File: src/rtl/vga_timing_pkg.sv
// vga_timing_pkg: shared 640x480 timing constants, widths and controller state encoding
package vga_timing_pkg;
  localparam int H_ACTIVE = 640;
  localparam int H_FP = 16;
  localparam int H_SYNC = 96;
  localparam int H_BP = 48;
  localparam int V_ACTIVE = 480;
  localparam int V_FP = 10;
  localparam int V_SYNC = 2;
  localparam int V_BP = 33;
  localparam int H_TOTAL = H_ACTIVE + H_FP + H_SYNC + H_BP;
  localparam int V_TOTAL = V_ACTIVE + V_FP + V_SYNC + V_BP;
  localparam int CNT_W = 10;
  localparam int RGB_W = 12;
  typedef enum logic [1:0] {IDLE, RUN, STOPPING} state_t;
endpackage

File: src/rtl/vga_timing_ctrl_if.sv
// vga_timing_ctrl_if: pixel request, generator colour and pin bundle of the VGA timing controller
interface vga_timing_ctrl_if;
  import vga_timing_pkg::*;
  logic en;
  logic [RGB_W-1:0] pix_rgb;
  logic [CNT_W-1:0] x;
  logic [CNT_W-1:0] y;
  logic active;
  logic line_start;
  logic frame_start;
  logic [RGB_W-1:0] rgb;
  logic hs;
  logic vs;
  logic running;
  modport master (
    input en, pix_rgb,
    output x, y, active, line_start, frame_start, rgb, hs, vs, running
  );
  modport slave (
    output en, pix_rgb,
    input x, y, active, line_start, frame_start, rgb, hs, vs, running
  );
endinterface

File: src/rtl/vga_axis_counter.sv
// vga_axis_counter: one timing axis counter with wrap pulse, active-area and sync-window flags
module vga_axis_counter import vga_timing_pkg::*; #(
  parameter int ACTIVE = H_ACTIVE,
  parameter int FP = H_FP,
  parameter int SYNC = H_SYNC,
  parameter int BP = H_BP
)(
  input  logic clk,
  input  logic rst,
  input  logic inc,
  output logic [CNT_W-1:0] count,
  output logic wrap,
  output logic in_active,
  output logic in_sync
);
  localparam logic [CNT_W-1:0] LAST = CNT_W'(ACTIVE + FP + SYNC + BP - 1);
  localparam logic [CNT_W-1:0] ACT_END = CNT_W'(ACTIVE);
  localparam logic [CNT_W-1:0] SYNC_BEG = CNT_W'(ACTIVE + FP);
  localparam logic [CNT_W-1:0] SYNC_END = CNT_W'(ACTIVE + FP + SYNC);
  assign wrap = inc && count == LAST;
  assign in_active = count < ACT_END;
  assign in_sync = count >= SYNC_BEG && count < SYNC_END;
  always_ff @(posedge clk)
    if (rst) count <= '0;
    else if (inc) count <= wrap ? '0 : count + 1'b1;
endmodule

File: src/rtl/vga_timing_ctrl.sv
// vga_timing_ctrl: VGA h/v timing, run/stop sequencing and latency-matched colour/sync pin stage
module vga_timing_ctrl #(
  parameter int H_ACTIVE = vga_timing_pkg::H_ACTIVE,
  parameter int H_FP = vga_timing_pkg::H_FP,
  parameter int H_SYNC = vga_timing_pkg::H_SYNC,
  parameter int H_BP = vga_timing_pkg::H_BP,
  parameter int V_ACTIVE = vga_timing_pkg::V_ACTIVE,
  parameter int V_FP = vga_timing_pkg::V_FP,
  parameter int V_SYNC = vga_timing_pkg::V_SYNC,
  parameter int V_BP = vga_timing_pkg::V_BP,
  parameter bit SYNC_NEG = 1'b1,
  parameter int PIPE_DLY = 2
)(
  input logic clk,
  input logic rst,
  vga_timing_ctrl_if.master vid
);
  import vga_timing_pkg::*;
  state_t state;
  logic [CNT_W-1:0] hcnt, vcnt;
  logic cnt_en, in_run, h_wrap, v_wrap, h_act, v_act, h_sync, v_sync;
  logic [2:0] raw, tap;
  assign cnt_en = state != IDLE;
  assign in_run = state == RUN;
  vga_axis_counter #(.ACTIVE(H_ACTIVE), .FP(H_FP), .SYNC(H_SYNC), .BP(H_BP)) u_h (
    .clk(clk), .rst(rst), .inc(cnt_en), .count(hcnt), .wrap(h_wrap), .in_active(h_act), .in_sync(h_sync)
  );
  vga_axis_counter #(.ACTIVE(V_ACTIVE), .FP(V_FP), .SYNC(V_SYNC), .BP(V_BP)) u_v (
    .clk(clk), .rst(rst), .inc(h_wrap), .count(vcnt), .wrap(v_wrap), .in_active(v_act), .in_sync(v_sync)
  );
  always_ff @(posedge clk)
    if (rst) state <= IDLE;
    else if (state == IDLE) state <= vid.en ? RUN : IDLE;
    else state <= vid.en ? RUN : v_wrap ? IDLE : STOPPING;
  assign vid.x = hcnt;
  assign vid.y = vcnt;
  assign vid.running = cnt_en;
  assign vid.active = h_act && v_act && in_run;
  assign vid.line_start = hcnt == '0 && v_act && in_run;
  assign vid.frame_start = hcnt == '0 && vcnt == '0 && in_run;
  assign raw = {h_sync, v_sync, vid.active};
  generate
    if (PIPE_DLY == 0) begin : g_nodly
      assign tap = raw;
    end else begin : g_dly
      logic [2:0] sr [PIPE_DLY];
      always_ff @(posedge clk) begin
        sr[0] <= rst ? '0 : raw;
        for (int k = 1; k < PIPE_DLY; k++) sr[k] <= rst ? '0 : sr[k-1];
      end
      assign tap = sr[PIPE_DLY-1];
    end
  endgenerate
  always_ff @(posedge clk)
    if (rst) begin
      vid.rgb <= '0;
      vid.hs <= SYNC_NEG;
      vid.vs <= SYNC_NEG;
    end else begin
      vid.rgb <= tap[0] ? vid.pix_rgb : '0;
      vid.hs <= tap[2] ^ SYNC_NEG;
      vid.vs <= tap[1] ^ SYNC_NEG;
    end
endmodule

File: src/flat_wrapper.sv
// flat-port wrapper written by rule: the top's interface ports become plain ports
module vga_timing_ctrl_flat import vga_timing_pkg::*;
#(
  parameter int H_ACTIVE = vga_timing_pkg::H_ACTIVE,
  parameter int H_FP = vga_timing_pkg::H_FP,
  parameter int H_SYNC = vga_timing_pkg::H_SYNC,
  parameter int H_BP = vga_timing_pkg::H_BP,
  parameter int V_ACTIVE = vga_timing_pkg::V_ACTIVE,
  parameter int V_FP = vga_timing_pkg::V_FP,
  parameter int V_SYNC = vga_timing_pkg::V_SYNC,
  parameter int V_BP = vga_timing_pkg::V_BP,
  parameter bit SYNC_NEG = 1'b1,
  parameter int PIPE_DLY = 2
)
  (clk, rst, vid_en, vid_pix_rgb, vid_x, vid_y, vid_active, vid_line_start, vid_frame_start, vid_rgb, vid_hs, vid_vs, vid_running);
  vga_timing_ctrl_if vid_i ();
  input logic clk;
  input logic rst;
  input wire logic [$bits(vid_i.en)-1:0] vid_en;
  input wire logic [$bits(vid_i.pix_rgb)-1:0] vid_pix_rgb;
  output wire logic [$bits(vid_i.x)-1:0] vid_x;
  output wire logic [$bits(vid_i.y)-1:0] vid_y;
  output wire logic [$bits(vid_i.active)-1:0] vid_active;
  output wire logic [$bits(vid_i.line_start)-1:0] vid_line_start;
  output wire logic [$bits(vid_i.frame_start)-1:0] vid_frame_start;
  output wire logic [$bits(vid_i.rgb)-1:0] vid_rgb;
  output wire logic [$bits(vid_i.hs)-1:0] vid_hs;
  output wire logic [$bits(vid_i.vs)-1:0] vid_vs;
  output wire logic [$bits(vid_i.running)-1:0] vid_running;
  assign vid_i.en = vid_en;
  assign vid_i.pix_rgb = vid_pix_rgb;
  assign vid_x = vid_i.x;
  assign vid_y = vid_i.y;
  assign vid_active = vid_i.active;
  assign vid_line_start = vid_i.line_start;
  assign vid_frame_start = vid_i.frame_start;
  assign vid_rgb = vid_i.rgb;
  assign vid_hs = vid_i.hs;
  assign vid_vs = vid_i.vs;
  assign vid_running = vid_i.running;
  vga_timing_ctrl #(.H_ACTIVE(H_ACTIVE), .H_FP(H_FP), .H_SYNC(H_SYNC), .H_BP(H_BP), .V_ACTIVE(V_ACTIVE), .V_FP(V_FP), .V_SYNC(V_SYNC), .V_BP(V_BP), .SYNC_NEG(SYNC_NEG), .PIPE_DLY(PIPE_DLY)) u_core (.clk(clk), .rst(rst), .vid(vid_i));
endmodule
File: config.mk
export PLATFORM = asap7
export DESIGN_NAME = vga_timing_ctrl_flat
export DESIGN_NICKNAME = d
export VERILOG_FILES = /design/src/rtl/vga_timing_pkg.sv /design/src/rtl/vga_timing_ctrl_if.sv /design/src/rtl/vga_axis_counter.sv /design/src/rtl/vga_timing_ctrl.sv /design/src/flat_wrapper.sv
export SDC_FILE = /design/constraint.sdc
export NUM_CORES = 1
export LEC_CHECK = 0
export CELL_PAD_IN_SITES_DETAIL_PLACEMENT = 1
export CELL_PAD_IN_SITES_GLOBAL_PLACEMENT = 1
export CORE_ASPECT_RATIO = 1.2
export CORE_MARGIN = 1
export CORE_UTILIZATION = 43
export CORNER = WC
export DETAILED_ROUTE_END_ITERATION = 12
export DONT_BUFFER_PORTS = 1
export MAX_ROUTING_LAYER = M5
export PLACE_DENSITY_LB_ADDON = 0.2
export SKIP_LAST_GASP = 1
export SYNTH_ARGS = -nofsm -noshare
export SYNTH_HDL_FRONTEND = slang
export SYNTH_SLANG_ARGS = --single-unit
File: constraint.sdc
# times in ps, capacitances in fF
create_clock -name clk -period 377 [get_ports clk]
set_clock_uncertainty 15 [all_clocks]
set_input_delay 56.55 -clock clk [delete_from_list [all_inputs] [get_ports clk]]
set_output_delay 56.55 -clock clk [all_outputs]
set_load 10 [all_outputs]
==> run_results.csv, run 1 <==
group,metric,value,unit
clock_tree,clock_latency,83,ps
clock_tree,cts-buffers-inserted,5,
worst_setup_path,end_kind,"output pin",
layout,fillers,476,
outcome,outcome,"complete, but fails checks",
timing,hold_viol,0,
detailed_routing,dr_total_vias,2251,
layout,nNetsFinal,329,
floorplanning,start_util,0.436,
yosys,synth_common_cells,"DFFHQNx1, INVx1, AND2x2, AND3x1, NOR2x1",
floorplanning,io-pin-count,53,
clock_tree,htreeDepth,2,
timing,max_freq,2.20,GHz
clock_tree,tritoncts,"built",
yosys,syn_inst,212,
timing,min_period,455,ps
placed_design,place_hpwl,455,um
worst_setup_path,reg2reg_from,"u_core.u_h.count[5]",
yosys,synthAdderAreaFrac,0,
placed_design,globalplace.congestion,0.550,
worst_hold_path,holdPathStages,3,
layout,drive_gt1_frac,0.575,
placed_design,portBuffers,0,
worst_setup_path,cp.required,305,ps
detailed_routing,post_drt_wl_per_cell,1.98,um
timing,finalCritPeriodShare,1.21,
yosys,synth_area_leaders,"DFFHQNx1, INVx1, AND2x2",
yosys,synth_comb_area_leader,"simple AND/OR/NAND/NOR gates",
layout,syn_to_final_growth,47.6,%
yosys,ys_async_sr_fraction,0,
timing,setup_ws,-77.6,ps
clock_tree,cts_buffer_depth,2,
worst_setup_path,worst-r2r-cell-count,6,
yosys,syn_area_per_cell,0.129,um^2
clock_tree,numClockSinks,42,
worst_setup_path,reg2reg_to,"u_core.u_v.count[3]",
flow_run,maxCapViolCount,0,
grt,grt-ovfl-total,0,
yosys,synthXorXnorAreaFrac,0.0176,
layout,multi_input_area,13.1,um^2
yosys,synth_most_common_cell,"DFFHQNx1",
detailed_routing,drt_iter0_markers,33,
layout,diodes,0,
detailed_routing,viasPerCell,5.94,
worst_setup_path,crit_arrival,383,ps
layout,seq_area,12.2,um^2
yosys,ys_seq_area_frac,0.449,
yosys,syn-cell-area,27.3,um^2
timing,final-setup-viol-count,17,
floorplanning,die_x,9.27,um
yosys,ys_types,27,
worst_setup_path,rrSetupSlack,-54,ps
detailed_routing,first_pass_iters,2,
floorplanning,dieArea,99.4,um^2
placed_design,place_ws,-6.59,ps
grt,grtUsageTotal,0.112,
worst_setup_path,startpoint_type,"register",
yosys,ys_warn_count,1,
detailed_routing,routed_wl,749,um
worst_setup_path,cp_max_fo,4,
worst_setup_path,path_class,"reg -> out",
floorplanning,rows,32,
grt,grt_pass1_wl,1060,um
floorplanning,dieHeight,10.7,um
yosys,yosysTopAreaCell,"DFFHQNx1",
yosys,yosys.area_share.simple,0.337,
timing,maxSlewViolCount,0,
yosys,synth_ff_type,"DFFHQNx1",
pwr,ir_worst_vdd,0.00176,V
grt,grt_max_degree,14,
yosys,synth_compound_area_frac,0.0920,
worst_hold_path,hold_end,"u_core.u_v.count[9]",
worst_hold_path,hold_class,"in -> reg",
outcome,violations,"negative setup slack",
clock_tree,path_clk_slew,63,ps
yosys,yosysTopAreaCellShare,0.449,
detailed_routing,drtAntennaViolNets,0,
timing,slew-limit-headroom,0.507,
detailed_routing,remaining_drc_errors,0,
floorplanning,core,62.5,um^2
grt,grt_pass1_vias,2229,
pwr,power_density,5090,nW/um^2
timing,holdWs,4.53,ps
yosys,ys_seq_elements,42,
worst_hold_path,min_from,"rst",
pwr,cellLeakagePower,0.677,uW
yosys,synth.net_count,227,
timing,rsz0062_at_grt,"true",
timing,worstMarginPinSlew,158,ps
clock_tree,ctsRootBufferMaster,"BUFx2",
layer usage:
metal / wire length, um / track usage / up-vias
M1: - / - / 906
M7: 0 / - / -
M6: 0 / - / 0
M2: 271 / 0.162 / 1206
M4: 48 / 0.0299 / 25
M3: 402 / 0.196 / 114
M5: 26 / 0.0262 / 0
report_power, final:
group          switching, uW  internal (uW)  total [uW]
combinational           11.3           9.30        21.1
sequential             0.620            104         105
clock                   34.4           43.9        78.4
total                   46.3            158         205
logic make-up (layout without fill, tap and decap cells):
| family | Yosys count | after routing |
|---|---|---|
| and+or+nand+nor | 95 | 96 |
| xor gates and xnor gates | 3 | 3 |
| AOI/OAI and AO/OA | 22 | 22 |
| buffers and inverters | 50 | 152 |
| DFF | 42 | 42 |
repair_timing:
action	CTS	global route
hold endpoints to repair	27	1
gates resized for setup	56	55
setup buffers	19	14
cloned	0	1
setup endpoints to repair	23	36
pin swaps	8	8
hold buffers	28	1
flip-flops by register name (all words and copies together), names as in the netlist:
| register | cells |
|---|---|
| u_core.g_dly.sr | 6 |
| u_core.state | 2 |
| u_core.u_h.count | 10 |
| u_core.u_v.count | 10 |
| u_core.vid.hs | 1 |
| u_core.vid.rgb | 12 |
| u_core.vid.vs | 1 |
worst max path at each step:
stage | startpoint | to | slack (ps) | depth (start not counted)
finish | u_core.u_v.count[2] | vid_frame_start | -78 | 3
global route | u_core.u_v.count[2] | vid_frame_start | -86 | 3
CTS | u_core.u_h.count[7] | vid_frame_start | -72 | 3
detailed placement | u_core.u_h.count[8] | u_core.u_v.count[3] | -7 | 4
global placement | u_core.u_h.count[6] | u_core.u_v.count[3] | -2 | 5
floorplan | u_core.u_h.count[7] | u_core.u_v.count[5] | -28 | 5
through the flow:
step	TNS, ps	power (uW)	utilization	area [um^2]	std cells
after detailed placement	-12.9	124	0.507	31.7	311
after global routing	-829	209	0.644	40.2	379
after CTS	-720	203	0.606	37.9	366
after floorplan	-60.6	122	-	27.5	212
after global placement	-1.96	124	0.507	31.7	311
final	-593	205	0.644	40.2	379
placed cells by master, fill, tap and decap left out, types with 2 or more instances in the layout:
master / n
OR3x1: 7
INVx2: 13
BUFx12f: 3
INVx3: 2
OA21x2: 5
OR4x2: 2
NAND2x1: 4
AND3x1: 15
AND4x1: 4
XNOR2x2: 3
AND5x1: 8
BUFx2: 62
BUFx6f: 16
OR5x2: 2
INVx4: 3
AND3x4: 3
AO21x1: 9
BUFx4f: 2
OA211x2: 3
NOR2x1: 14
DFFHQNx1: 42
NOR2x2: 2
OR2x2: 3
AND2x2: 19
INVx1: 21
OAI21x1: 2
OR4x1: 4
BUFx3: 28
OR5x1: 2
worst max-delay path, stage by stage, from the launching register on:
cell,delay (ps)
DFFHQNx1,117
BUFx2,53
AND3x1,38
AND4x2,90
area by class of cell:
| class | instances | share of cell area |
|---|---|---|
| Clock buffer | 8 | 0.0279 |
| Inverter | 39 | 0.0518 |
| Multi-Input combinational cell | 121 | 0.325 |
| Sequential cell | 42 | 0.304 |
| Tap cell | 64 | 0.0464 |
| Timing Repair Buffer | 105 | 0.245 |
No activity file was read; power rests on OpenSTA's default activity.
==> run 2, diff against run 1 <==
--- a/config.mk
+++ b/config.mk
@@ -5,6 +5,7 @@
 export SDC_FILE = /design/constraint.sdc
 export NUM_CORES = 1
 export LEC_CHECK = 0
+export ABC_AREA = 1
 export CELL_PAD_IN_SITES_DETAIL_PLACEMENT = 1
 export CELL_PAD_IN_SITES_GLOBAL_PLACEMENT = 1
 export CORE_ASPECT_RATIO = 1.2
==> run 2 against run 1 <==
The run still ends with negative setup slack unresolved. Synthesized area is 6.6% higher. Global-route usage is 0.97 points lower. Worst hold slack better by 3.0 ps. Non-clock buffer count is 1 lower. Critical path depth is 4 higher. Clock power hardly changed. Combinational power is 6% higher. Sequential share of layout area is 0.65 points lower. Synthesized cell count is 6.1% higher. Fmax hardly changed. Critical path type unchanged. Largest cell class unchanged.
==> run_results.csv, run 2 <==
group,metric,value,unit
grt,grt_max_degree,22,
yosys,syn_area_per_cell,0.129,um^2
clock_tree,cts_buffer_depth,2,
layout,drive_gt1_frac,0.488,
clock_tree,path_clk_slew,65,ps
layout,registers.top_by_ff_count,"u_core.vid.rgb",
yosys,syn_inst,225,
floorplanning,die_x,9.51,um
timing,rsz0062_at_grt,"true",
worst_setup_path,crit_arrival,383,ps
layout,nNetsFinal,344,
floorplanning,start_util,0.438,
pwr,power_density,5000,nW/um^2
pwr,cellLeakagePower,0.601,uW
floorplanning,dieArea,105,um^2
yosys,synth_common_cells,"DFFHQNx1, INVx1, AND3x1, NOR2x1, NAND2x1",
clock_tree,htreeDepth,2,
pwr,ir_worst_vdd,0.00158,V
worst_setup_path,startpoint_type,"register",
clock_tree,cts-buffers-inserted,5,
outcome,outcome,"complete, but fails checks",
timing,worstMarginPinSlew,161,ps
layout,final_cells,396,
yosys,synth_ff_type,"DFFHQNx1",
worst_setup_path,path_class,"reg -> out",
layout,reg_top3,"u_core.vid.rgb: 12 flops, u_core.u_h.count: 10 flops, u_core.u_v.count: 10 flops",
detailed_routing,first_pass_iters,3,
placed_design,dp_cells,328,
timing,max_freq,2.20,GHz
floorplanning,dieHeight,11.0,um
clock_tree,numClockSinks,42,
layout,seq_area,12.2,um^2
floorplanning,io-pin-count,53,
timing,holdWs,7.50,ps
layout,finalInstanceArea,41.1,um^2
clock_tree,clock_latency,84,ps
detailed_routing,remaining_drc_errors,0,
yosys,ys_async_sr_fraction,0,
timing,slew-limit-headroom,0.497,
timing,hold_viol,0,
placed_design,globalplace.congestion,0.562,
detailed_routing,viasPerCell,5.47,
layout,syn_to_final_growth,41.4,%
floorplanning,rows,33,
worst_setup_path,cp.required,305,ps
yosys,ys_seq_area_frac,0.421,
grt,grt_pass1_wl,1030,um
placed_design,placed_area,34.1,um^2
grt,grt-ovfl-total,0,
layout,layout_common_cells,"BUFx2, DFFHQNx1, INVx1, AND3x1, NAND2x1",
yosys,synth_area_leaders,"DFFHQNx1, AND3x1, NOR2x1",
yosys,yosysTopAreaCell,"DFFHQNx1",
layout,fillers,528,
detailed_routing,drtAntennaViolNets,0,
timing,min_period,454,ps
floorplanning,core,66.4,um^2
flow_run,maxCapViolCount,0,
yosys,yosysTopAreaCellShare,0.421,
yosys,ys_warn_count,1,
detailed_routing,post_drt_wl_per_cell,1.67,um
timing,final-setup-viol-count,8,
clock_tree,tritoncts,"built",
detailed_routing,dr_total_vias,2168,
placed_design,portBuffers,0,
layout,diodes,0,
grt,grtUsageTotal,0.102,
yosys,syn-cell-area,29.1,um^2
worst_setup_path,end_kind,"output pin",
worst_hold_path,hold_class,"in -> reg",
outcome,violations,"negative setup slack",
yosys,synth.net_count,240,
yosys,synth_most_common_cell,"DFFHQNx1",
yosys,ys_seq_elements,42,
clock_tree,ctsRootBufferMaster,"BUFx2",
layout,largest_register_ffs,12,
timing,setup_ws,-77.3,ps
yosys,ys_types,28,
layout,final_common_cell,"BUFx2",
worst_setup_path,cp_max_fo,2,
timing,finalCritPeriodShare,1.21,
detailed_routing,drt_iter0_markers,24,
timing,maxSlewViolCount,0,
detailed_routing,routed_wl,662,um
layout,multi_input_area,14.8,um^2
placed_design,place_hpwl,465,um
grt,grt_pass1_vias,2235,
==> run 2: cell types whose count changed after synthesis, moves of 5 or more <==
cell / delta
NAND2x1: +15
AND2x2: -12
NAND3x1: +9
AND5x1: -8
AOI21x1: +8
AND3x1: +6
NOR2x1: +6
OR3x1: -6
NOR2x2: +5
NOR3x1: +5
==> run 2: worst max-delay path, stage by stage (launching register included) <==
cell and delay (ps):
DFFHQNx1 108, NOR2x2 23, NAND2x1 17, NOR2x1 26, INVx2 23, NAND2x2 31, NOR3x2 29, BUFx6f 38
==> run 2: report_power, final <==
group          internal, uW  switching, uW  total, uW
Combinational          9.13           12.8       22.4
Clock                  41.8           36.4       78.2
Sequential              104          0.504        105
==> run 2: cell families after synthesis <==
kind of cell | Yosys count | synth area share
buffers and inverters | 50 | 0.0883
AOI/OAI and AO/OA | 22 | 0.0898
and+or+nand+nor | 108 | 0.384
DFF | 42 | 0.421
xor gates and xnor gates | 3 | 0.0165
==> run 2: stage by stage <==
| stage | worst slack (ps) | total power [uW] | setup TNS, ps | utilization |
|---|---|---|---|---|
| finish | -77.3 | 206 | -254 | 0.619 |
| global route | -95.8 | 210 | -452 | 0.619 |
| floorplan | -14.1 | 123 | -75.1 | - |
| global placement | 17.7 | 125 | 0 | 0.513 |
| detailed placement | 9.97 | 125 | 0 | 0.513 |
| CTS | -73.7 | 206 | -280 | 0.592 |
==> run 2: per-layer routing <==
layer	global-route usage	up-vias	wire length [um]
M3	0.175	74	359
M1	-	911	-
M4	0.0231	37	31
M6	-	0	0
M7	-	-	0
M2	0.148	1146	236
M5	0.0324	0	34
==> run 2: worst paths after layout <==
check / startpoint / to / slack (ps) / cells past startpoint
hold reg to reg: u_core.g_dly.sr[0][2] / u_core.g_dly.sr[0][5] / 53 / 1
setup / recovery: u_core.u_v.count[7] / vid_active / -77 / 7
setup reg to reg: u_core.u_h.count[1] / u_core.u_v.count[6] / -19 / 8
hold / removal: vid_en / u_core.state[0] / 8 / 3
==> run 2: cell type report <==
type	count	share of cell area
flip-flops and latches	42	0.298
inverters	43	0.0525
multi-input cells	133	0.361
clock buffers	7	0.0245
repair buffers	104	0.215
well taps	66	0.0468
clock inverters	1	0.00248
==> run 2: repair_timing <==
item,in CTS,in global routing
pin swaps,1,4
setup buffers,9,12
gates cloned,0,0
setup endpoints to repair,16,29
hold endpoints to repair,33,0
hold buffers,40,0
resized for setup,27,33
==> run 3, diff against run 2 <==
--- a/config.mk
+++ b/config.mk
@@ -10,10 +10,12 @@
 export CELL_PAD_IN_SITES_GLOBAL_PLACEMENT = 1
 export CORE_ASPECT_RATIO = 1.2
 export CORE_MARGIN = 1
-export CORE_UTILIZATION = 43
+export CORE_UTILIZATION = 45
 export CORNER = WC
+export CTS_BUF_LIST = BUFx4_ASAP7_75t_R BUFx8_ASAP7_75t_R
 export DETAILED_ROUTE_END_ITERATION = 12
 export DONT_BUFFER_PORTS = 1
+export GPL_ROUTABILITY_DRIVEN = 0
 export MAX_ROUTING_LAYER = M5
 export PLACE_DENSITY_LB_ADDON = 0.2
 export SKIP_LAST_GASP = 1
==> run 3 against run 2 <==
The run ends with negative hold slack, negative setup slack unresolved. Largest cell class unchanged. Register-to-register slack gained 14 ps. Global-route usage grew 1.3 points. Sequential power is essentially flat. Non-clock buffer count shrank 6. Core utilization grew 2.4 points. Clock-buffer cell count shrank 2. Highest routed layer unchanged.
==> run_results.csv, run 3 (same netlist as run 2, synthesis figures left out) <==
group,metric,value,unit
detailed_routing,post_drt_wl_per_cell,1.87,um
worst_setup_path,end_kind,"output pin",
grt,grt_max_degree,17,
timing,maxSlewViolCount,0,
floorplanning,start_util,0.462,
floorplanning,die_x,9.34,um
worst_setup_path,path_cells,"NOR2x2, NAND2x1, NOR2x1, INVx2, NAND2x2, NOR3x2, BUFx6f",
timing,finalCritPeriodShare,1.17,
worst_setup_path,crit_start,"u_core.u_v.count[6]",
grt,grt_pass1_vias,2287,
grt,grt-ovfl-total,0,
timing,setup_ws,-65.4,ps
clock_tree,cts_buffer_depth,2,
clock_tree,clock_latency,83,ps
placed_design,place_hpwl,471,um
layout,reg_top3,"u_core.vid.rgb: 12 flops, u_core.u_h.count: 10 flops, u_core.u_v.count: 10 flops",
outcome,violations,"negative hold slack, negative setup slack",
detailed_routing,drtAntennaViolNets,0,
floorplanning,core,63.0,um^2
pwr,cellLeakagePower,0.593,uW
worst_hold_path,hold_class,"in -> reg",
timing,rsz0062_at_grt,"true",
layout,fillers,492,
timing,final-setup-viol-count,6,
outcome,outcome,"complete, but fails checks",
detailed_routing,first_pass_iters,2,
layout,largest_register_ffs,12,
floorplanning,rows,32,
placed_design,place_ws,10.1,ps
clock_tree,ctsRootBufferMaster,"BUFx4",
worst_setup_path,path_class,"reg -> out",
timing,slew-limit-headroom,0.486,
layout,registers.top_by_ff_count,"u_core.vid.rgb",
detailed_routing,routed_wl,726,um
clock_tree,numClockSinks,42,
layout,syn_to_final_growth,39.3,%
worst_setup_path,cp.required,305,ps
worst_setup_path,slowest_delay,104,ps
worst_setup_path,crit_arrival,371,ps
timing,max_freq,2.26,GHz
timing,min_period,442,ps
grt,grt_pass1_wl,1100,um
worst_setup_path,cpMaxStageDelayCell,"DFFHQNx1",
clock_tree,cts-buffers-inserted,5,
detailed_routing,viasPerCell,5.69,
grt,grtUsageTotal,0.115,
layout,final_common_cell,"BUFx2",
floorplanning,dieHeight,10.8,um
detailed_routing,remaining_drc_errors,0,
floorplanning,io-pin-count,53,
pwr,power_density,4570,nW/um^2
layout,layout_common_cells,"BUFx2, DFFHQNx1, INVx1, AND3x1",
detailed_routing,drt_iter0_markers,11,
timing,worstMarginPinSlew,164,ps
clock_tree,htreeDepth,2,
floorplanning,dieArea,101,um^2
placed_design,portBuffers,0,
worst_setup_path,cp_max_fo,2,
layout,diodes,0,
clock_tree,path_clk_slew,41,ps
layout,drive_gt1_frac,0.481,
clock_tree,tritoncts,"built",
layout,nNetsFinal,338,
timing,setup_tns,-187,ps
timing,hold_viol,3,
worst_setup_path,reg2reg_from,"u_core.state[0]",
detailed_routing,dr_total_vias,2207,
timing,holdWs,-1.50,ps
flow_run,maxCapViolCount,0,
pwr,ir_worst_vdd,0.00148,V
worst_hold_path,min_from,"rst",
worst_setup_path,startpoint_type,"register",
-- run 3: changes by cell type in the layout (fill, tap and decap cells not counted), sizes merged --
cell	change
BUF	-8
INV	+2
-- run 3: final timing paths --
kind | end | slack, ps | cells after the start
worst max-delay path | vid_active | -65 | 7
worst min-delay path | u_core.u_h.count[2] | -1 | 2
worst max register to register | u_core.u_v.count[6] | -5 | 8
worst min register to register | u_core.g_dly.sr[0][3] | 55 | 1
-- run 3: worst max-delay path, delay by kind of cell, from the launching register on --
family | cells | cell delay, ps
buffers and inverters | 2 | 59
flip-flops | 1 | 104
AND/OR/NAND/NOR | 5 | 123
-- run 3: repair_timing --
item | CTS | global route
pin swaps | 7 | 14
setup buffers | 15 | 16
endpoints found under the setup margin | 9 | 31
resized for setup | 18 | 38
endpoints found under the hold margin | 32 | 0
hold buffers | 28 | 0
-- run 3: power breakdown --
part | internal (uW) | total [uW] | switching (uW)
sequential | 104 | 105 | 0.517
combinational | 7.48 | 20.9 | 13.0
clock | 21.9 | 59.1 | 37.2
-- run 3: final cells by class --
type,instances,area [um^2],area share
multi-input cells,133,15.3,0.377
repair buffers,98,8.22,0.203
clock buffers,5,0.510,0.0126
inverters,43,2.14,0.0529
flip-flops and latches,42,12.2,0.302
well taps,64,1.87,0.0461
clock inverters,3,0.248,0.00612
-- run 3: per-stage QoR --
stage / std cells / total power [uW] / utilization / area (um^2) / hold slack, ps
floorplan: 225 / 123 / - / 29.4 / 39.4
detailed placement: 326 / 124 / 0.540 / 34.0 / 37.0
global route: 388 / 189 / 0.643 / 40.5 / 1.79
finish: 388 / 185 / 0.643 / 40.5 / -1.50
global placement: 326 / 124 / 0.540 / 34.0 / 36.5
CTS: 377 / 185 / 0.611 / 38.5 / 0.158
-- run 3: routing by layer --
| layer | vias to the layer above | global-route usage | wire [um] |
|---|---|---|---|
| M1 | 898 | - | - |
| M2 | 1179 | 0.153 | 247 |
| M3 | 90 | 0.205 | 403 |
| M4 | 40 | 0.0365 | 38 |
| M5 | 0 | 0.0333 | 36 |
| M6 | 0 | - | 0 |
| M7 | - | - | 0 |
